This run uses the ASAP7 PDK with modified .lib files. The gates' delay, capacitance and power values were changed, so the results differ from those of the original ASAP7. The other PDK files (.lef, .gds, wire RC) are unchanged.

`src/rtl/mem_arbiter_dados_pkg.sv`:
```
// Shared constants and types for the two-port data-memory arbiter.
package mem_arbiter_dados_pkg;
  localparam int DATA_W = 32;
  localparam int ADDR_W = 32;

  localparam logic OWN_M0 = 1'b0;
  localparam logic OWN_M1 = 1'b1;

  typedef enum logic [1:0] {
    UNLOCKED = 2'd0,
    LOCKED0  = 2'd1,
    LOCKED1  = 2'd2
  } lock_state_e;
endpackage

```
`src/rtl/mem_arbiter_dados_rr_arbiter2.sv`:
```
// Two-way round-robin arbiter with an ownership mask; grant is combinational,
// the last-served requester is registered.
module rr_arbiter2
  import mem_arbiter_dados_pkg::*;
(
  input  logic       clk,
  input  logic       rst_n,
  input  logic [1:0] req,
  input  logic       lock_valid,
  input  logic       lock_owner,
  output logic [1:0] gnt
);

  logic last_reg;

  always_comb begin
    gnt = 2'b00;
    if (!rst_n) begin
      gnt = 2'b00;
    end else if (lock_valid) begin
      if (lock_owner == OWN_M1) gnt = {req[1], 1'b0};
      else                      gnt = {1'b0, req[0]};
    end else if (req == 2'b11) begin
      // On conflict, favour whoever was not served last.
      gnt = (last_reg == OWN_M0) ? 2'b10 : 2'b01;
    end else begin
      gnt = req;
    end
  end

  always_ff @(posedge clk or negedge rst_n) begin
    if (!rst_n)       last_reg <= OWN_M1;
    else if (gnt[1])  last_reg <= OWN_M1;
    else if (gnt[0])  last_reg <= OWN_M0;
  end

endmodule

```
`src/rtl/mem_arbiter_dados.sv`:
```
// Arbiter/sequencer sharing the single-port data memory between the CPU (m0)
// and the I/O engine (m1) with a one-cycle req/gnt/rvalid protocol.
module mem_arbiter_dados
  import mem_arbiter_dados_pkg::*;
#(
  parameter int RAM_SIZE = 500,
  parameter int AW       = ADDR_W,
  parameter int DW       = DATA_W
) (
  input  logic          clk,
  input  logic          rst_n,
  input  logic          m0_req,
  input  logic          m0_we,
  input  logic [AW-1:0] m0_addr,
  input  logic [DW-1:0] m0_wdata,
  input  logic          m0_lock,
  output logic          m0_gnt,
  output logic          m0_rvalid,
  output logic [DW-1:0] m0_rdata,
  output logic          m0_err,
  input  logic          m1_req,
  input  logic          m1_we,
  input  logic [AW-1:0] m1_addr,
  input  logic [DW-1:0] m1_wdata,
  input  logic          m1_lock,
  output logic          m1_gnt,
  output logic          m1_rvalid,
  output logic [DW-1:0] m1_rdata,
  output logic          m1_err,
  output logic          mem_we,
  output logic [AW-1:0] mem_addr,
  output logic [DW-1:0] mem_datain,
  input  logic [DW-1:0] mem_dataout
);

  lock_state_e   lock_state_reg;
  logic          mem_we_reg;
  logic [AW-1:0] mem_addr_reg;
  logic [DW-1:0] mem_datain_reg;
  logic          resp_valid_reg;
  logic          resp_owner_reg;
  logic          resp_err_reg;

  logic [1:0]    gnt;
  logic          accept;
  logic          sel;
  logic          sel_we;
  logic [AW-1:0] sel_addr;
  logic [DW-1:0] sel_wdata;
  logic          in_range;

  rr_arbiter2 u_arb (
    .clk        (clk),
    .rst_n      (rst_n),
    .req        ({m1_req, m0_req}),
    .lock_valid (lock_state_reg != UNLOCKED),
    .lock_owner (lock_state_reg == LOCKED1),
    .gnt        (gnt)
  );

  assign m0_gnt    = gnt[0];
  assign m1_gnt    = gnt[1];
  assign accept    = |gnt;
  assign sel       = gnt[1];
  assign sel_we    = sel ? m1_we    : m0_we;
  assign sel_addr  = sel ? m1_addr  : m0_addr;
  assign sel_wdata = sel ? m1_wdata : m0_wdata;
  assign in_range  = sel_addr < AW'(RAM_SIZE);

  always_ff @(posedge clk or negedge rst_n) begin
    if (!rst_n) begin
      lock_state_reg <= UNLOCKED;
      mem_we_reg     <= 1'b0;
      mem_addr_reg   <= '0;
      mem_datain_reg <= '0;
      resp_valid_reg <= 1'b0;
      resp_owner_reg <= OWN_M0;
      resp_err_reg   <= 1'b0;
    end else begin
      resp_valid_reg <= accept;
      if (accept) begin
        mem_addr_reg   <= sel_addr;
        mem_datain_reg <= sel_wdata;
        mem_we_reg     <= sel_we & in_range;
        resp_owner_reg <= sel;
        resp_err_reg   <= ~in_range;
      end else begin
        mem_we_reg     <= 1'b0;
        resp_err_reg   <= 1'b0;
      end
      case (lock_state_reg)
        UNLOCKED: begin
          if (gnt[0] && m0_lock)      lock_state_reg <= LOCKED0;
          else if (gnt[1] && m1_lock) lock_state_reg <= LOCKED1;
        end
        LOCKED0: if (!m0_lock) lock_state_reg <= UNLOCKED;
        LOCKED1: if (!m1_lock) lock_state_reg <= UNLOCKED;
        default: lock_state_reg <= UNLOCKED;
      endcase
    end
  end

  assign mem_we     = mem_we_reg;
  assign mem_addr   = mem_addr_reg;
  assign mem_datain = mem_datain_reg;

  // Memory read data lands at the negedge; it is steered straight through.
  assign m0_rvalid = resp_valid_reg && (resp_owner_reg == OWN_M0);
  assign m1_rvalid = resp_valid_reg && (resp_owner_reg == OWN_M1);
  assign m0_err    = m0_rvalid & resp_err_reg;
  assign m1_err    = m1_rvalid & resp_err_reg;
  assign m0_rdata  = (m0_rvalid && !resp_err_reg) ? mem_dataout : '0;
  assign m1_rdata  = (m1_rvalid && !resp_err_reg) ? mem_dataout : '0;

endmodule

```
`config.mk`:
```
export PLATFORM = asap7
export DESIGN_NAME = mem_arbiter_dados
export DESIGN_NICKNAME = d
export VERILOG_FILES = /design/src/rtl/mem_arbiter_dados_pkg.sv /design/src/rtl/mem_arbiter_dados_rr_arbiter2.sv /design/src/rtl/mem_arbiter_dados.sv
export SDC_FILE = /design/constraint.sdc
export NUM_CORES = 1
export LEC_CHECK = 0
export BUFFER_PORTS_ARGS = -buffer_cell BUFx4_ASAP7_75t_R
export CORE_UTILIZATION = 42
export CORNER = WC
export CTS_BUF_LIST = BUFx16f_ASAP7_75t_R
export DETAILED_ROUTE_END_ITERATION = 10
export GPL_ROUTABILITY_DRIVEN = 0
export PLACE_DENSITY = 0.82
export RECOVER_POWER = 50
export REMOVE_ABC_BUFFERS = 1
export SYNTH_ARGS = -nofsm -noshare
export SYNTH_HDL_FRONTEND = slang
export SYNTH_SLANG_ARGS = --single-unit
export WC_NLDM_LIB_FILES = /design/modified/asap7sc7p5t_AO_RVT_SS_nldm_211120.lib /design/modified/asap7sc7p5t_INVBUF_RVT_SS_nldm_220122.lib /design/modified/asap7sc7p5t_OA_RVT_SS_nldm_211120.lib /design/modified/asap7sc7p5t_SIMPLE_RVT_SS_nldm_211120.lib /design/modified/asap7sc7p5t_SEQ_RVT_SS_nldm_220123.lib
```
`constraint.sdc`:
```
# times in ps, capacitances in fF
create_clock -name clk -period 390 [get_ports clk]
set_clock_uncertainty 15 [all_clocks]
set_input_delay 78 -clock clk [delete_from_list [all_inputs] [get_ports clk]]
set_output_delay 78 -clock clk [all_outputs]
set_load 10 [all_outputs]
```
`asap7_excerpts/config.mk`:
```
# Some lines of asap7/config.mk
# The design's config.mk overrides what is set with ?=.
export DONT_USE_CELLS          = *x1p*_ASAP7* *xp*_ASAP7*
export DONT_USE_CELLS          += SDF* ICG*
export IO_PLACER_H             ?= M4
export IO_PLACER_V             ?= M5
export MIN_ROUTING_LAYER       ?= M2
export MIN_CLK_ROUTING_LAYER   ?= M4
export MAX_ROUTING_LAYER       ?= M7
```
`asap7_excerpts/tech.lef`:
```
# Some lines of asap7/lef/asap7_tech_1x_201209.lef
LAYER M2
  TYPE ROUTING ;
  DIRECTION HORIZONTAL ;
  WIDTH 0.018 ;
  PITCH 0.045 0.036 ;
END M2
LAYER M3
  TYPE ROUTING ;
  DIRECTION VERTICAL ;
  PITCH 0.036 ;
  WIDTH 0.018 ;
END M3
LAYER M4
  TYPE ROUTING ;
  DIRECTION HORIZONTAL ;
  PITCH 0.048 ;
  WIDTH 0.024 ;
END M4
LAYER M5
  TYPE ROUTING ;
  DIRECTION VERTICAL ;
  PITCH 0.048 ;
  WIDTH 0.024 ;
END M5
LAYER M6
  TYPE ROUTING ;
  DIRECTION HORIZONTAL ;
  PITCH 0.064 ;
  WIDTH 0.032 ;
END M6
LAYER M7
  TYPE ROUTING ;
  DIRECTION VERTICAL ;
  PITCH 0.064 ;
  WIDTH 0.032 ;
  TYPE ROUTING ;
  DIRECTION VERTICAL ;
END M7
# Some lines of asap7/lef/asap7sc7p5t_28_R_1x_220121a.lef
SITE asap7sc7p5t
  CLASS CORE ;
  SIZE 0.054 BY 0.270 ;
END asap7sc7p5t
```
`asap7_excerpts/setRC.tcl`:
```
# Some lines of asap7/setRC.tcl
# kohm/um and fF/um, for estimates until the routed wires are extracted.
set_layer_rc -layer M2 -resistance 4.62311E-02 -capacitance 1.84542E-01
set_layer_rc -layer M3 -resistance 3.63251E-02 -capacitance 1.53955E-01
set_layer_rc -layer M4 -resistance 2.03083E-02 -capacitance 1.89434E-01
set_layer_rc -layer M5 -resistance 1.93005E-02 -capacitance 1.71593E-01
set_layer_rc -layer M6 -resistance 1.18619E-02 -capacitance 1.76146E-01
set_layer_rc -layer M7 -resistance 1.25311E-02 -capacitance 1.47030E-01
set_wire_rc -signal -resistance 3.23151E-02 -capacitance 1.73323E-01
set_wire_rc -clock -resistance 5.13971E-02 -capacitance 1.44549E-01
```
`asap7_excerpts/modified/cells.lib`:
```
/* modified .lib: these are not the original PDK's values */
/* An excerpt, not the whole library; the values are the modified ones that the flow read. It holds,
   for a selection of cell families, the type with the most instances after synthesis of the first
   run. It also covers part of the worst setup path after synthesis of the first run. Delay tables
   are given for some arcs of that path, cut to the rows and columns near its slews and loads. Of an
   arc's conditions, only those that set its delay on the path are kept. The other tables are
   samples, cut to their first index points. All files have the units and conditions of the first.
   Other cells, attributes and tables are omitted. */
/* /design/modified/asap7sc7p5t_AO_RVT_SS_nldm_211120.lib (modified) */
library (asap7sc7p5t_AO_RVT_SS_nldm_211120) {
  delay_model : table_lookup;
  capacitive_load_unit (1,ff);
  leakage_power_unit : "1pW";
  time_unit : "1ps";
  voltage_unit : "1V";
  nom_voltage : 0.63;
  lu_table_template (delay_template_7x7_x1) {
    variable_1 : input_net_transition;
    variable_2 : total_output_net_capacitance;
  }
  cell (AO31x2_ASAP7_75t_R) {
    area : 0.23328;
    pin (Y) {
      direction : output;
      function : "(A1 * A2 * A3) + (B)";
      timing () {
        related_pin : "B";
        timing_sense : positive_unate;
        timing_type : combinational;
        when : "(A1 * A2 * !A3)";
        cell_rise (delay_template_7x7_x1) {
          index_1 ("20, 40");
          index_2 ("2.88, 5.76, 11.52");
          values ( \
            "36.7955, 45.5697, 61.6804", \
            "42.9876, 51.7531, 67.7597" \
          );
        }
      }
    }
    pin (A1) {
      direction : input;
      capacitance : 1.19907;
    }
    pin (A2) {
      direction : input;
      capacitance : 1.11409;
    }
    pin (A3) {
      direction : input;
      capacitance : 1.10317;
    }
    pin (B) {
      direction : input;
      capacitance : 1.00529;
    }
  }
  cell (AOI21x1_ASAP7_75t_R) {
    area : 0.11664;
    leakage_power () {
      value : 1374.67;
    }
    pin (Y) {
      direction : output;
      function : "(!A1 * !B) + (!A2 * !B)";
    }
    pin (A1) {
      direction : input;
      capacitance : 1.20446;
    }
    pin (A2) {
      direction : input;
      capacitance : 1.03586;
    }
    pin (B) {
      direction : input;
      capacitance : 1.24763;
    }
  }
}
/* /design/modified/asap7sc7p5t_INVBUF_RVT_SS_nldm_220122.lib (modified) */
library (asap7sc7p5t_INVBUF_RVT_SS_nldm_211120) {
  lu_table_template (delay_template_7x7_x1) {
    variable_1 : input_net_transition;
    variable_2 : total_output_net_capacitance;
  }
  power_lut_template (power_template_7x7_x1) {
    variable_1 : input_transition_time;
    variable_2 : total_output_net_capacitance;
  }
  cell (BUFx2_ASAP7_75t_R) {
    area : 0.0729;
    leakage_power () {
      value : 1357.85;
    }
    pin (Y) {
      direction : output;
      function : "A";
      timing () {
        related_pin : "A";
        timing_sense : positive_unate;
        timing_type : combinational;
        cell_fall (delay_template_7x7_x1) {
          index_1 ("20, 40, 80");
          index_2 ("5.76, 11.52, 23.04");
          values ( \
            "48.6927, 64.2098, 94.3036", \
            "56.1903, 71.5465, 101.57", \
            "68.7182, 84.3196, 114.305" \
          );
        }
      }
    }
    pin (A) {
      direction : input;
      capacitance : 0.663515;
    }
  }
  cell (INVx1_ASAP7_75t_R) {
    area : 0.04374;
    leakage_power () {
      value : 403.08;
    }
    pin (Y) {
      direction : output;
      function : "!A";
      internal_power () {
        related_pin : "A";
        rise_power (power_template_7x7_x1) {
          index_1 ("5, 10");
          index_2 ("0.72, 1.44");
          values ( \
            "0.101631, 0.1032", \
            "0.0987259, 0.100962" \
          );
        }
      }
    }
    pin (A) {
      direction : input;
      capacitance : 0.671369;
    }
  }
  cell (INVx3_ASAP7_75t_R) {
    area : 0.0729;
    pin (Y) {
      direction : output;
      function : "!A";
      timing () {
        related_pin : "A";
        timing_sense : negative_unate;
        timing_type : combinational;
        cell_fall (delay_template_7x7_x1) {
          index_1 ("20, 40, 80");
          index_2 ("5.76, 11.52");
          values ( \
            "15.8376, 23.483", \
            "21.5047, 29.7995", \
            "29.5312, 40.9443" \
          );
        }
      }
    }
    pin (A) {
      direction : input;
      capacitance : 1.90492;
    }
  }
}
/* /design/modified/asap7sc7p5t_OA_RVT_SS_nldm_211120.lib (modified) */
library (asap7sc7p5t_OA_RVT_SS_nldm_211120) {
  lu_table_template (delay_template_7x7_x1) {
    variable_1 : input_net_transition;
    variable_2 : total_output_net_capacitance;
  }
  power_lut_template (power_template_7x7_x1) {
    variable_1 : input_transition_time;
    variable_2 : total_output_net_capacitance;
  }
  cell (OA211x2_ASAP7_75t_R) {
    area : 0.11664;
    leakage_power () {
      value : 1234.6;
    }
    pin (Y) {
      direction : output;
      function : "(A1 * B * C) + (A2 * B * C)";
      timing () {
        related_pin : "A1";
        timing_sense : positive_unate;
        timing_type : combinational;
        cell_rise (delay_template_7x7_x1) {
          index_1 ("5, 10");
          index_2 ("1.44, 2.88, 5.76");
          values ( \
            "41.9956, 49.2378, 61.3607", \
            "43.5358, 50.7602, 62.8977" \
          );
        }
      }
      internal_power () {
        related_pin : "C";
        when : "(!A1 * A2 * B)";
        rise_power (power_template_7x7_x1) {
          index_1 ("5, 10");
          index_2 ("1.44, 2.88, 5.76");
          values ( \
            "0.109595, 0.112467, 0.116551", \
            "0.10908, 0.11196, 0.116082" \
          );
        }
      }
    }
    pin (A1) {
      direction : input;
      capacitance : 0.601849;
    }
    pin (A2) {
      direction : input;
      capacitance : 0.640266;
    }
    pin (B) {
      direction : input;
      capacitance : 0.485373;
    }
    pin (C) {
      direction : input;
      capacitance : 0.498957;
    }
  }
}
/* /design/modified/asap7sc7p5t_SIMPLE_RVT_SS_nldm_211120.lib (modified) */
library (asap7sc7p5t_SIMPLE_RVT_SS_nldm_211120) {
  lu_table_template (delay_template_7x7_x1) {
    variable_1 : input_net_transition;
    variable_2 : total_output_net_capacitance;
  }
  cell (AND3x1_ASAP7_75t_R) {
    area : 0.08748;
    leakage_power () {
      value : 618.198;
    }
    pin (Y) {
      direction : output;
      function : "(A * B * C)";
      timing () {
        related_pin : "A";
        timing_sense : positive_unate;
        timing_type : combinational;
        cell_rise (delay_template_7x7_x1) {
          index_1 ("5, 10, 20");
          index_2 ("0.72, 1.44");
          values ( \
            "26.8613, 31.7477", \
            "27.8752, 32.7329", \
            "30.1994, 35.0713" \
          );
        }
      }
    }
    pin (A) {
      direction : input;
      capacitance : 0.685835;
    }
    pin (B) {
      direction : input;
      capacitance : 0.638916;
    }
    pin (C) {
      direction : input;
      capacitance : 0.637929;
    }
  }
  cell (NAND2x1_ASAP7_75t_R) {
    area : 0.08748;
    leakage_power () {
      value : 703.731;
    }
    pin (Y) {
      direction : output;
      function : "(!A) + (!B)";
    }
    pin (A) {
      direction : input;
      capacitance : 0.869405;
    }
    pin (B) {
      direction : input;
      capacitance : 0.868977;
    }
  }
  cell (NAND3x1_ASAP7_75t_R) {
    area : 0.16038;
    pin (Y) {
      direction : output;
      function : "(!A) + (!B) + (!C)";
      timing () {
        related_pin : "A";
        timing_sense : negative_unate;
        timing_type : combinational;
        cell_rise (delay_template_7x7_x1) {
          index_1 ("20, 40, 80, 160");
          index_2 ("0.72, 1.44, 2.88");
          values ( \
            "17.6039, 22.0955, 30.9352", \
            "23.178, 28.5512, 37.3967", \
            "30.8891, 38.1846, 49.9345", \
            "41.9995, 51.6342, 67.7617" \
          );
        }
      }
    }
    pin (A) {
      direction : input;
      capacitance : 1.13298;
    }
    pin (B) {
      direction : input;
      capacitance : 1.10084;
    }
    pin (C) {
      direction : input;
      capacitance : 1.05212;
    }
  }
  cell (NOR2x1_ASAP7_75t_R) {
    area : 0.08748;
    leakage_power () {
      value : 662.74;
    }
    pin (Y) {
      direction : output;
      function : "(!A * !B)";
      timing () {
        related_pin : "A";
        timing_sense : negative_unate;
        timing_type : combinational;
        cell_rise (delay_template_7x7_x1) {
          index_1 ("5, 10");
          index_2 ("0.72, 1.44");
          values ( \
            "11.4347, 15.2477", \
            "12.773, 16.6143" \
          );
        }
      }
    }
    pin (A) {
      direction : input;
      capacitance : 0.911999;
    }
    pin (B) {
      direction : input;
      capacitance : 0.926984;
    }
  }
  cell (OR4x1_ASAP7_75t_R) {
    area : 0.10206;
    leakage_power () {
      value : 671.418;
    }
    pin (Y) {
      direction : output;
      function : "(A) + (B) + (C) + (D)";
      timing () {
        related_pin : "A";
        timing_sense : positive_unate;
        timing_type : combinational;
        cell_rise (delay_template_7x7_x1) {
          index_1 ("5, 10, 20");
          index_2 ("0.72, 1.44");
          values ( \
            "22.8132, 28.5881", \
            "25.0309, 30.8069", \
            "29.2151, 35.0032" \
          );
        }
      }
    }
    pin (A) {
      direction : input;
      capacitance : 0.747884;
    }
    pin (B) {
      direction : input;
      capacitance : 0.688338;
    }
    pin (C) {
      direction : input;
      capacitance : 0.682902;
    }
    pin (D) {
      direction : input;
      capacitance : 0.708677;
    }
  }
  cell (TIEHIx1_ASAP7_75t_R) {
    area : 0.04374;
    leakage_power () {
      value : 0.778679;
    }
    pin (H) {
      direction : output;
      function : "1";
    }
  }
}
/* /design/modified/asap7sc7p5t_SEQ_RVT_SS_nldm_220123.lib (modified) */
library (asap7sc7p5t_SEQ_RVT_SS_nldm_220123) {
  lu_table_template (delay_template_7x7) {
    variable_1 : input_net_transition;
    variable_2 : total_output_net_capacitance;
  }
  power_lut_template (passive_power_template_7x1) {
    variable_1 : input_transition_time;
  }
  cell (DFFASRHQNx1_ASAP7_75t_R) {
    area : 0.37908;
    leakage_power () {
      value : 1721.89;
    }
    pin (QN) {
      direction : output;
      function : "IQN";
      timing () {
        related_pin : "CLK";
        timing_sense : non_unate;
        timing_type : rising_edge;
        cell_fall (delay_template_7x7) {
          index_1 ("5, 10");
          index_2 ("2.88, 5.76");
          values ( \
            "81.0373, 97.0663", \
            "82.485, 98.5031" \
          );
        }
      }
    }
    pin (CLK) {
      direction : input;
      capacitance : 0.47304;
      internal_power () {
        when : "(!D * !RESETN * !SETN * !QN)";
        rise_power (passive_power_template_7x1) {
          index_1 ("5, 10, 20");
          values ( \
            "0.235617, 0.233873, 0.231109" \
          );
        }
      }
    }
    pin (D) {
      direction : input;
      capacitance : 0.575314;
    }
    pin (RESETN) {
      direction : input;
      capacitance : 0.767387;
    }
    pin (SETN) {
      direction : input;
      capacitance : 1.11879;
    }
    ff (IQN,IQNN) {
      clear : "!SETN";
      clocked_on : "CLK";
      next_state : "!D";
      preset : "!RESETN";
    }
  }
}
```
Results with the modified .lib:
# Use of the excerpt's cells after synthesis of the first run

Instances and area:

| cell type        | number | area of all instances (um^2) |
|---|---|---|
| INVx1            | 180    | 7.873 |
| DFFASRHQNx1      | 71     | 26.915 |
| OA211x2          | 68     | 7.932 |
| AOI21x1          | 63     | 7.348 |
| AND3x1           | 35     | 3.062 |
| BUFx2            | 30     | 2.187 |
| NAND2x1          | 20     | 1.750 |
| OR4x1            | 10     | 1.021 |
| NOR2x1           | 2      | 0.175 |
| AO31x2           | 1      | 0.233 |
| NAND3x1          | 1      | 0.160 |
| INVx3            | 1      | 0.073 |
| TIEHIx1          | 1      | 0.044 |
| other types (16) | 114    | 10.658 |
| all cells        | 597    | 69.430 |

# Slew, load and delay along the worst setup path after synthesis of the first run

OpenSTA, ideal clock, no wires.

Kind: flip-flop to output port
Launch clock arrival: 0.0 ps

Arcs:

| cell type   | timing arc | transitions  | slew at the input (ps) | load (fF) | cell delay (ps) | arrival at the output (ps) |
|---|---|---|---|---|---|---|
| DFFASRHQNx1 | CLK -> QN  | rise -> fall | 0.0                    | 2.89      | 79.6            | 79.6 |
| NAND3x1     | A -> Y     | fall -> rise | 46.9                   | 1.01      | 26.8            | 106.4 |
| AO31x2      | B -> Y     | rise -> rise | 30.2                   | 8.27      | 55.7            | 162.1 |
| INVx3       | A -> Y     | rise -> fall | 55.6                   | 6.00      | 25.0            | 187.2 |
| BUFx2       | A -> Y     | fall -> fall | 26.7                   | 6.26      | 52.5            | 239.7 |
| BUFx2       | A -> Y     | fall -> fall | 40.6                   | 19.30     | 92.0            | 331.7 |

Arrival time: 331.7 ps
Required time: 297.0 ps
Path slack: -34.7 ps

Results with the modified .lib:
==> results.toml, run 1 <==
[run_status]
status = "finished with violations"
violations = "max-slew violations, negative setup slack"

[synthesis]
syn_area_um2 = 69.4
ys_seq_area_share_pct = 38.8
synth_fa_ha_area_share_pct = 0
ys.flop_type = "DFFASRHQNx1"
synth_comb_area_leader = "compound AO/OA/AOI/OAI gates"
synth_compound_area_share_pct = 30.4
ys_ff_latch = 71
synth.distinct_cells = 29
synth_cells = 597
synthArstFlopShare_pct = 100
syn_area_per_cell_um2 = 0.116
yosys.area_share.simple_pct = 14.6
synth_warnings = 1
synth_xor_area_share_pct = 0

[pwr]
combPwrFrac_pct = 60.1
clkPwrFrac_pct = 18.4
p_leak_uw = 1.19
powerDensity_mw_per_mm2 = 11400
p_total_uw = 1400
internal_power_uw = 835
ir_worst_vdd_uv = 4370
sw_frac_of_total_pct = 40.3
pwr-share-seq_pct = 21.4
p_switching_uw = 564

[place]
post_dp_cell_area_um2 = 108
dpl_worst_slack_ps = -40.9
place_inst = 1073
port_buffers = 302
hpwl_mm = 1.74

[hold_path]
hp-start = "m1_wdata[24]"
holdPathStages = 3
hp-class = "primary input to flop"

[setup_path]
cp_num_cells = 5
critPathRequiredTime_ps = 297
worst_path_most_repeated_cell = "BUFx6f"
crit_path_top_delay_cell = "DFFASRHQNx1"
crit_type = "flop to output port"
critPathMaxStageDelay_ps = 74
cp_top_family = "buffers and inverters"
worstSetupStartpoint = "resp_valid_reg$_DFF_PN0_"
start_kind = "flop"
crit_fanout = 6
path_buf_inv = 3
critPathCaptureType = "output port"
crit_chain = "BUFx3, NOR2x2, BUFx6f, AND3x1, BUFx6f"
ff2ff_path_depth = 8
arrival_ps = 360
reg2reg_from = "lock_state_reg[0]$_DFFE_PN0P_"

[routing]
wire_per_inst_um = 2.18
routed-via-count = 7183
viasPerCell = 6.37
detail-route-antenna-nets = 0
drcViolationCount = 0
first_pass_iters = 4
drt_iter0_markers = 177
finalWirelength_mm = 2.45

[sta]
report.final.slew_viol_count = 44
finalHoldViolations = 0
period_minus_slack_ps = 453
rsz0062_at_grt = "yes"
post-route-period-util_pct = 116
worstMarginPinSlew_ps = 351
fin_ws_ps = -62.6
max-slew-margin-rel_pct = -9.58
setup_violations = 136
fmax_mhz = 2210

[cts]
insertion_delay_ps = 74
ctsHtreeMaxLevel = 3
path_clk_slew_ps = 17
cts_tree = "done"
clockBufferDepth = 2
root_buffer = "BUFx16f"
cts_buffers = 9
cts_sinks = 71

[global_routing]
grt_pass1_wl_mm = 3.44
grt_pass1_vias = 6714
grt_usage_pct = 12.1
grt-ovfl-total = 0
grt_start_max_net_pins = 49

[layout]
drive_gt1_share_pct = 51.0
area_delta_synth_final_pct = 77.6
final_cells = 1127
n_antenna_cell = 0
fin_nets = 1198
final_area_um2 = 123
fill_cells = 760
final_core_util_pct = 75.9

[flow_run]
drv_cap = 0

[die]
die_area_um2 = 221
fp.dieW_um = 14.9
rows = 47
core_area_um2 = 162
initial_core_util_pct = 42.8
num_io_pins = 303
die_y_um = 14.9
## power by group through the flow
stage	Sequential, uW	Combinational (uW)	Clock, uW
after detailed placement	302	744	0
final	300	843	258
after global placement	301	741	0
after CTS	300	779	258
after global routing	303	864	264
after floorplan	301	461	0
## cell usage after synthesis (all sizes together), types with 3 or more instances
cell type  number  area share, %
DFFASRHQN      71             39
OR4            10            1.5
AND3           35            4.4
OA211          68             11
BUF            41            4.6
AOI21          63             11
OAI21           3           0.50
OR5             3           0.50
INV           182             12
NAND2          20            2.5
AND2           35            4.5
AO21           50            6.3
## worst register-to-register path, stage delays in order (launching register included)
cell	delay (ps)
DFFASRHQNx1	77
BUFx3	41
NAND3x1	22
AO31x2	46
BUFx6f	43
BUFx6f	37
OR4x1	47
OA21x2	47
OA31x2	43
## final timing paths
kind | to | slack (ps)
worst max-delay path | m1_rdata[4] | -63
worst max register to register | resp_err_reg$_DFF_PN0_ | -56
max in group asynchronous | mem_addr[15]$_DFFE_PN0P_ | 164
min in group asynchronous | lock_state_reg[1]$_DFFE_PN0P_ | 92
worst min register to register | mem_addr[6]$_DFFE_PN0P_ | 52
worst min-delay path | mem_datain[24]$_DFFE_PN0P_ | 30
## layout make-up
type / count / area, um2 / area share [%]
clock inverters: 5 / 0.233 / 0.189
inverters: 182 / 8.16 / 6.62
flip-flops and latches: 71 / 26.9 / 21.8
repair buffers: 393 / 46.9 / 38.1
multi-input cells: 302 / 32.3 / 26.2
tie cells: 71 / 3.11 / 2.52
well taps: 94 / 2.74 / 2.22
clock buffers: 9 / 2.89 / 2.34
## per-layer routing
| metal | routed length [um] | global-route usage [%] | vias to the layer above |
|---|---|---|---|
| M3 | 1150 | 23.5 | 630 |
| M2 | 799 | 24.2 | 3708 |
| M6 | 0 | 0 | 0 |
| M5 | 139 | 4.82 | 0 |
| M4 | 367 | 7.24 | 141 |
| M7 | 0 | 0 | - |
| M1 | - | - | 2704 |
## metrics by stage
| stage | setup TNS, ps | hold WS [ps] |
|---|---|---|
| 2_1_floorplan | -32115 | 29.6 |
| 3_3_place_gp | -1805 | 51.4 |
| 3_5_place_dp | -1804 | 52.3 |
| 4_1_cts | -3671 | 27.0 |
| 5_1_grt | -5392 | 27.8 |
| 6_report | -4367 | 29.9 |
## placed cells by master (no fill, tap or decap), types with 2 or more instances in the layout
master / n
AND3x1: 26
BUFx12f: 21
BUFx4: 235
OR3x1: 2
OR4x1: 10
INVx4: 2
DFFASRHQNx1: 71
BUFx16f: 9
AND2x2: 34
OR5x1: 3
AND3x4: 8
AO21x1: 49
NAND2x1: 19
BUFx2: 24
OA211x2: 68
INVx1: 181
OAI21x1: 3
BUFx6f: 97
INVx2: 2
OA21x2: 2
TIEHIx1: 71
BUFx3: 14
AOI21x1: 63
AND4x1: 2
## kinds of logic after synthesis
kind of cell | after synthesis
flops | 71
buf+inv | 223
other cells | 1
compound gates | 191
simple gates | 111
## timing repair
item / in CTS / in global routing
setup buffers: 8 / 17
pin swaps: 27 / 51
setup endpoints to repair: 70 / 135
cloned: 6 / 11
gates resized for setup: 116 / 163
hold buffers: 0 / 0
Power figures use the tool's default switching activity.
==> inputs of run 2 (changes only) <==
--- a/config.mk
+++ b/config.mk
@@ -12,9 +12,9 @@
 export DETAILED_ROUTE_END_ITERATION = 10
 export GPL_ROUTABILITY_DRIVEN = 0
 export PLACE_DENSITY = 0.82
-export RECOVER_POWER = 50
 export REMOVE_ABC_BUFFERS = 1
 export SYNTH_ARGS = -nofsm -noshare
 export SYNTH_HDL_FRONTEND = slang
 export SYNTH_SLANG_ARGS = --single-unit
+export TNS_END_PERCENT = 100
 export WC_NLDM_LIB_FILES = /design/modified/asap7sc7p5t_AO_RVT_SS_nldm_211120.lib /design/modified/asap7sc7p5t_INVBUF_RVT_SS_nldm_220122.lib /design/modified/asap7sc7p5t_OA_RVT_SS_nldm_211120.lib /design/modified/asap7sc7p5t_SIMPLE_RVT_SS_nldm_211120.lib /design/modified/asap7sc7p5t_SEQ_RVT_SS_nldm_220123.lib
==> constraint.sdc (replaced) <==
# times in ps, capacitances in fF
create_clock -name clk -period 390 [get_ports clk]
set_clock_uncertainty 15 [all_clocks]
set_input_delay 78 -clock clk [delete_from_list [all_inputs] [get_ports clk]]
set_output_delay 78 -clock clk [all_outputs]
set_load 2 [all_outputs]
Results with the modified .lib:
==> run 2 against run 1 <==
The run ends with negative setup slack unresolved. Routed wire length fell by 5.1%. Sequential share of layout area rose by 0.85 points. Maximum frequency rose by 5.6%. Cell count fell by 1.9%. Critical path type unchanged.
==> results.toml, run 2 (same netlist as run 1, synthesis figures left out) <==
[run_status]
status = "finished with violations"
violations = "negative setup slack"

[die]
die_y_um = 14.9
initial_core_util_pct = 42.8
die_area_um2 = 221
core_area_um2 = 162
rows = 47
num_io_pins = 303
fp.dieW_um = 14.9

[layout]
layout_commonest_cell = "BUFx4"
fin_nets = 1175
final_cells = 1106
area_delta_synth_final_pct = 71.0
drive_gt1_share_pct = 49.7
n_antenna_cell = 0
fill_cells = 818
final_cell_mix = "BUFx4 (249), INVx1 (177), DFFASRHQNx1 (71), TIEHIx1 (71), OA211x2 (68)"
final_core_util_pct = 73.1

[sta]
fin_ws_ps = -38.5
rsz0062_at_grt = "yes"
setup_violations = 77
fmax_mhz = 2330
post-route-period-util_pct = 110
worstMarginPinSlew_ps = 227
max-slew-margin-rel_pct = 28.9
report.final.slew_viol_count = 0
setup_tns_ps = -1873
period_minus_slack_ps = 428
finalHoldViolations = 0

[cts]
hold_buffers = 0
cts_tree = "done"
insertion_delay_ps = 74
ctsHtreeMaxLevel = 3
cts_sinks = 71
clockBufferDepth = 2
cts_buffers = 9
path_clk_slew_ps = 18
root_buffer = "BUFx16f"

[routing]
routed-via-count = 6922
drt_iter0_markers = 151
wl_m2_um = 776
finalWirelength_mm = 2.33
detail-route-antenna-nets = 0
wire_per_inst_um = 2.10
viasPerCell = 6.26
first_pass_iters = 4
wl_m3_mm = 1.07
drcViolationCount = 0
wl_m4_um = 324

[flow_run]
drv_cap = 0

[global_routing]
grt_usage_pct = 12.4
grt_pass1_wl_mm = 3.51
grt-ovfl-total = 0
grt_pass1_vias = 6738
grt_start_max_net_pins = 67

[pwr]
internal_power_uw = 799
pwr-share-seq_pct = 26.0
p_switching_uw = 354
sw_frac_of_total_pct = 30.7
p_total_uw = 1150
ir_worst_vdd_uv = 3610
clkPwrFrac_pct = 23.2
p_leak_uw = 1.07
combPwrFrac_pct = 50.7
powerDensity_mw_per_mm2 = 9720

[place]
hpwl_mm = 1.73
dpl_worst_slack_ps = -49.2
port_buffers = 302
place_inst = 1061

[setup_path]
critPathCaptureType = "output port"
start_kind = "flop"
crit_path_top_delay_cell = "DFFASRHQNx1"
crit_fanout = 10
crit_chain = "BUFx2, AND3x1, BUFx4"
arrival_ps = 335
crit_type = "flop to output port"
path_buf_inv = 2
critPathRequiredTime_ps = 297
critPathMaxStageDelay_ps = 94
cp_top_family = "buffers and inverters"

[hold_path]
hp-class = "primary input to flop"
-- run 2: cell types whose count changed in the layout (fill, tap and decap cells not counted), sizes merged --
cell and change:
INV +5, BUF -26
-- run 2: worst register-to-register path, stage delays in order, from the launching register on --
cell and delay, ps:
DFFASRHQNx1 84, NAND3x1 33, AO31x2 46, BUFx6f 39, BUFx12f 31, OR4x1 44, OA21x2 47, OA31x2 42
-- run 2: final timing paths --
kind                                                    start                            end  slack [ps]  cells after the start
worst max-delay path                   resp_err_reg$_DFF_PN0_                   m1_rdata[17]         -38                      3
min in group asynchronous                               rst_n  lock_state_reg[1]$_DFFE_PN0P_          40                      2
worst max register to register  lock_state_reg[0]$_DFFE_PN0P_         resp_err_reg$_DFF_PN0_         -17                      7
worst min register to register       mem_addr[30]$_DFFE_PN0P_       mem_addr[30]$_DFFE_PN0P_          52                      1
worst min-delay path                              m1_wdata[7]      mem_datain[7]$_DFFE_PN0P_          29                      3
max in group asynchronous                               rst_n        mem_addr[9]$_DFFE_PN0P_         214                      2
-- run 2: layout make-up --
| type | count | area (um2) | share of cell area, % |
|---|---|---|---|
| tie cells | 71 | 3.11 | 2.62 |
| clock inverters | 7 | 0.467 | 0.393 |
| repair buffers | 367 | 41.3 | 34.8 |
| clock buffers | 9 | 2.89 | 2.43 |
| repair inverters | 3 | 0.306 | 0.258 |
| multi-input cells | 302 | 32.8 | 27.6 |
| flip-flops and latches | 71 | 26.9 | 22.7 |
| inverters | 182 | 8.16 | 6.88 |
| well taps | 94 | 2.74 | 2.31 |
-- run 2: timing repair --
item / 4_1_cts / 5_1_grt
gates cloned: 5 / 5
setup endpoints to repair: 123 / 133
setup buffers: 12 / 7
gates resized for setup: 150 / 46
pin swaps: 10 / 20
-- run 2: per-layer routing --
metal / vias to the layer above / track usage [%] / share of wire [%]
M1: 2660 / - / -
M2: 3539 / 25.4 / 33
M3: 573 / 23.5 / 46
M4: 148 / 6.01 / 14
M5: 2 / 6.00 / 6.9
M6: 0 / 0 / 0
M7: - / 0 / 0
-- run 2: through the flow --
step                      cell area [um2]  hold slack, ps
after floorplan                      69.3            29.6
after global placement                107            51.3
after detailed placement              107            52.1
after CTS                             116            28.0
after global routing                  119            28.1
final                                 119            29.5
-- run 2: power by group through the flow --
stage,Combinational (uW),Clock (uW),Sequential (uW)
3_5_place_dp,517,0,303
5_1_grt,608,274,304
6_report,586,268,301
2_1_floorplan,250,0,301
4_1_cts,561,269,300
3_3_place_gp,513,0,303
==> inputs of run 3 (changes only) <==
--- a/config.mk
+++ b/config.mk
@@ -12,6 +12,7 @@
 export DETAILED_ROUTE_END_ITERATION = 10
 export GPL_ROUTABILITY_DRIVEN = 0
 export PLACE_DENSITY = 0.82
+export RECOVER_POWER = 25
 export REMOVE_ABC_BUFFERS = 1
 export SYNTH_ARGS = -nofsm -noshare
 export SYNTH_HDL_FRONTEND = slang
Results with the modified .lib:
==> run 3 against run 2 <==
The flow finishes with violations (max-slew violations, negative setup slack). Register-to-register slack is essentially flat. Global-route usage is the same. Power is essentially flat. Worst hold slack is the same. Routed wire length is the same. Clock power is essentially flat. Via count is essentially flat. Largest cell class unchanged.
==> results.toml, run 3 (same netlist as run 1, synthesis figures left out) <==
[layout]
fin_nets = 1175
final_cells = 1106
fill_cells = 818
layout_commonest_cell = "BUFx4"
drive_gt1_share_pct = 49.7
n_antenna_cell = 0
area_delta_synth_final_pct = 70.9
final_cell_mix = "BUFx4 (249), INVx1 (177), DFFASRHQNx1 (71), TIEHIx1 (71), OA211x2 (68)"

[cts]
cts_buffers = 9
path_clk_slew_ps = 18
cts_tree = "done"
cts_sinks = 71
root_buffer = "BUFx16f"
clockBufferDepth = 2
ctsHtreeMaxLevel = 3
insertion_delay_ps = 74

[hold_path]
hp-start = "m1_wdata[7]"
holdPathStages = 3
hp-class = "primary input to flop"
min_to = "mem_datain[7]$_DFFE_PN0P_"

[setup_path]
crit_type = "flop to output port"
crit_fanout = 10
arrival_ps = 335
path_buf_inv = 2
critPathMaxStageDelay_ps = 94
cp_top_family = "buffers and inverters"
critPathRequiredTime_ps = 297
crit_chain = "BUFx2, AND3x1, BUFx4"
reg2reg_from = "lock_state_reg[0]$_DFFE_PN0P_"
ff2ff_path_depth = 7
critPathCaptureType = "output port"
r2r_end = "resp_err_reg$_DFF_PN0_"
reg2reg_slack_ps = -17
start_kind = "flop"
crit_path_top_delay_cell = "DFFASRHQNx1"

[sta]
rsz0062_at_grt = "yes"
fin_ws_ps = -38.5
worstMarginPinSlew_ps = 514
report.final.slew_viol_count = 67
fmax_mhz = 2330
finalHoldViolations = 0
period_minus_slack_ps = 428
max-slew-margin-rel_pct = -60.7
post-route-period-util_pct = 110
setup_violations = 77

[pwr]
p_leak_uw = 1.07
ir_worst_vdd_uv = 3610
p_total_uw = 1150
powerDensity_mw_per_mm2 = 9730

[die]
fp.dieW_um = 14.9
num_io_pins = 303
die_y_um = 14.9
initial_core_util_pct = 42.8
die_area_um2 = 221
rows = 47
core_area_um2 = 162

[run_status]
violations = "max-slew violations, negative setup slack"
status = "finished with violations"

[place]
place_inst = 1061
hpwl_mm = 1.73
dpl_worst_slack_ps = -49.2
port_buffers = 302

[routing]
wire_per_inst_um = 2.10
drcViolationCount = 0
first_pass_iters = 4
detail-route-antenna-nets = 0
finalWirelength_mm = 2.33
drt_iter0_markers = 151
viasPerCell = 6.26
routed-via-count = 6921

[global_routing]
grt_pass1_vias = 6738
grt-ovfl-total = 0
grt_start_max_net_pins = 67
grt_pass1_wl_mm = 3.51
grt_usage_pct = 12.4

[flow_run]
drv_cap = 0
==> run 3: cell count changes in the layout (fill, tap and decap cells not counted) <==
cell / previous run / this run
BUFx5: 2 / 1
BUFx2: 28 / 29
==> run 3: worst max path at each step <==
| stage | start | end | slack [ps] | depth (start not counted) |
|---|---|---|---|---|
| CTS | resp_err_reg$_DFF_PN0_ | m0_rdata[5] | -32 | 4 |
| finish | resp_err_reg$_DFF_PN0_ | m1_rdata[17] | -38 | 3 |
| floorplan | lock_state_reg[0]$_DFFE_PN0P_ | mem_addr[10]$_DFFE_PN0P_ | -403 | 7 |
| detailed placement | rst_n | resp_err_reg$_DFF_PN0_ | -49 | 7 |
| global route | resp_err_reg$_DFF_PN0_ | m1_rdata[17] | -43 | 3 |
| global placement | rst_n | resp_err_reg$_DFF_PN0_ | -50 | 7 |
==> run 3: layout make-up <==
type | instances | area (um2) | share of cell area (%)
Sequential cell | 71 | 26.9 | 22.7
Multi-Input combinational cell | 302 | 32.8 | 27.7
Clock inverter | 7 | 0.467 | 0.393
Timing Repair Buffer | 367 | 41.3 | 34.8
Timing Repair inverter | 3 | 0.306 | 0.258
Tie cell | 71 | 3.11 | 2.62
Tap cell | 94 | 2.74 | 2.31
Inverter | 182 | 8.16 | 6.88
Clock buffer | 9 | 2.89 | 2.43
==> run 3: per-stage QoR <==
stage | cell area, um2 | utilization (%) | hold slack (ps) | TNS (ps)
final | 119 | 73.1 | 29.5 | -1873
after floorplan | 69.3 | - | 29.6 | -28258
after global placement | 107 | 65.7 | 51.3 | -1840
after global routing | 119 | 73.1 | 28.1 | -2435
after CTS | 116 | 71.4 | 28.0 | -1719
after detailed placement | 107 | 65.7 | 52.1 | -1933
==> run 3: tightest hold or removal path: stages <==
cell and delay, ps:
BUFx4 36, INVx1 13, AOI21x1 12
==> run 3: layer usage <==
layer	up-vias	wire length, um	GRT usage (%)
M7	-	0	0
M6	0	0	0
M5	2	160	6.00
M4	148	324	6.01
M3	573	1070	23.5
M2	3538	776	25.4
M1	2660	-	-
==> run 3: timing repair <==
action,CTS,global route
hold buffers,0,0
gates resized for setup,150,46
setup buffers,12,7
cloned,5,5
pin swaps,10,20
setup endpoints to repair,123,133
==> run 3: power by group <==
part	internal, uW	switching [uW]
registers	261	39.4
logic	354	230
clock network	184	84.3
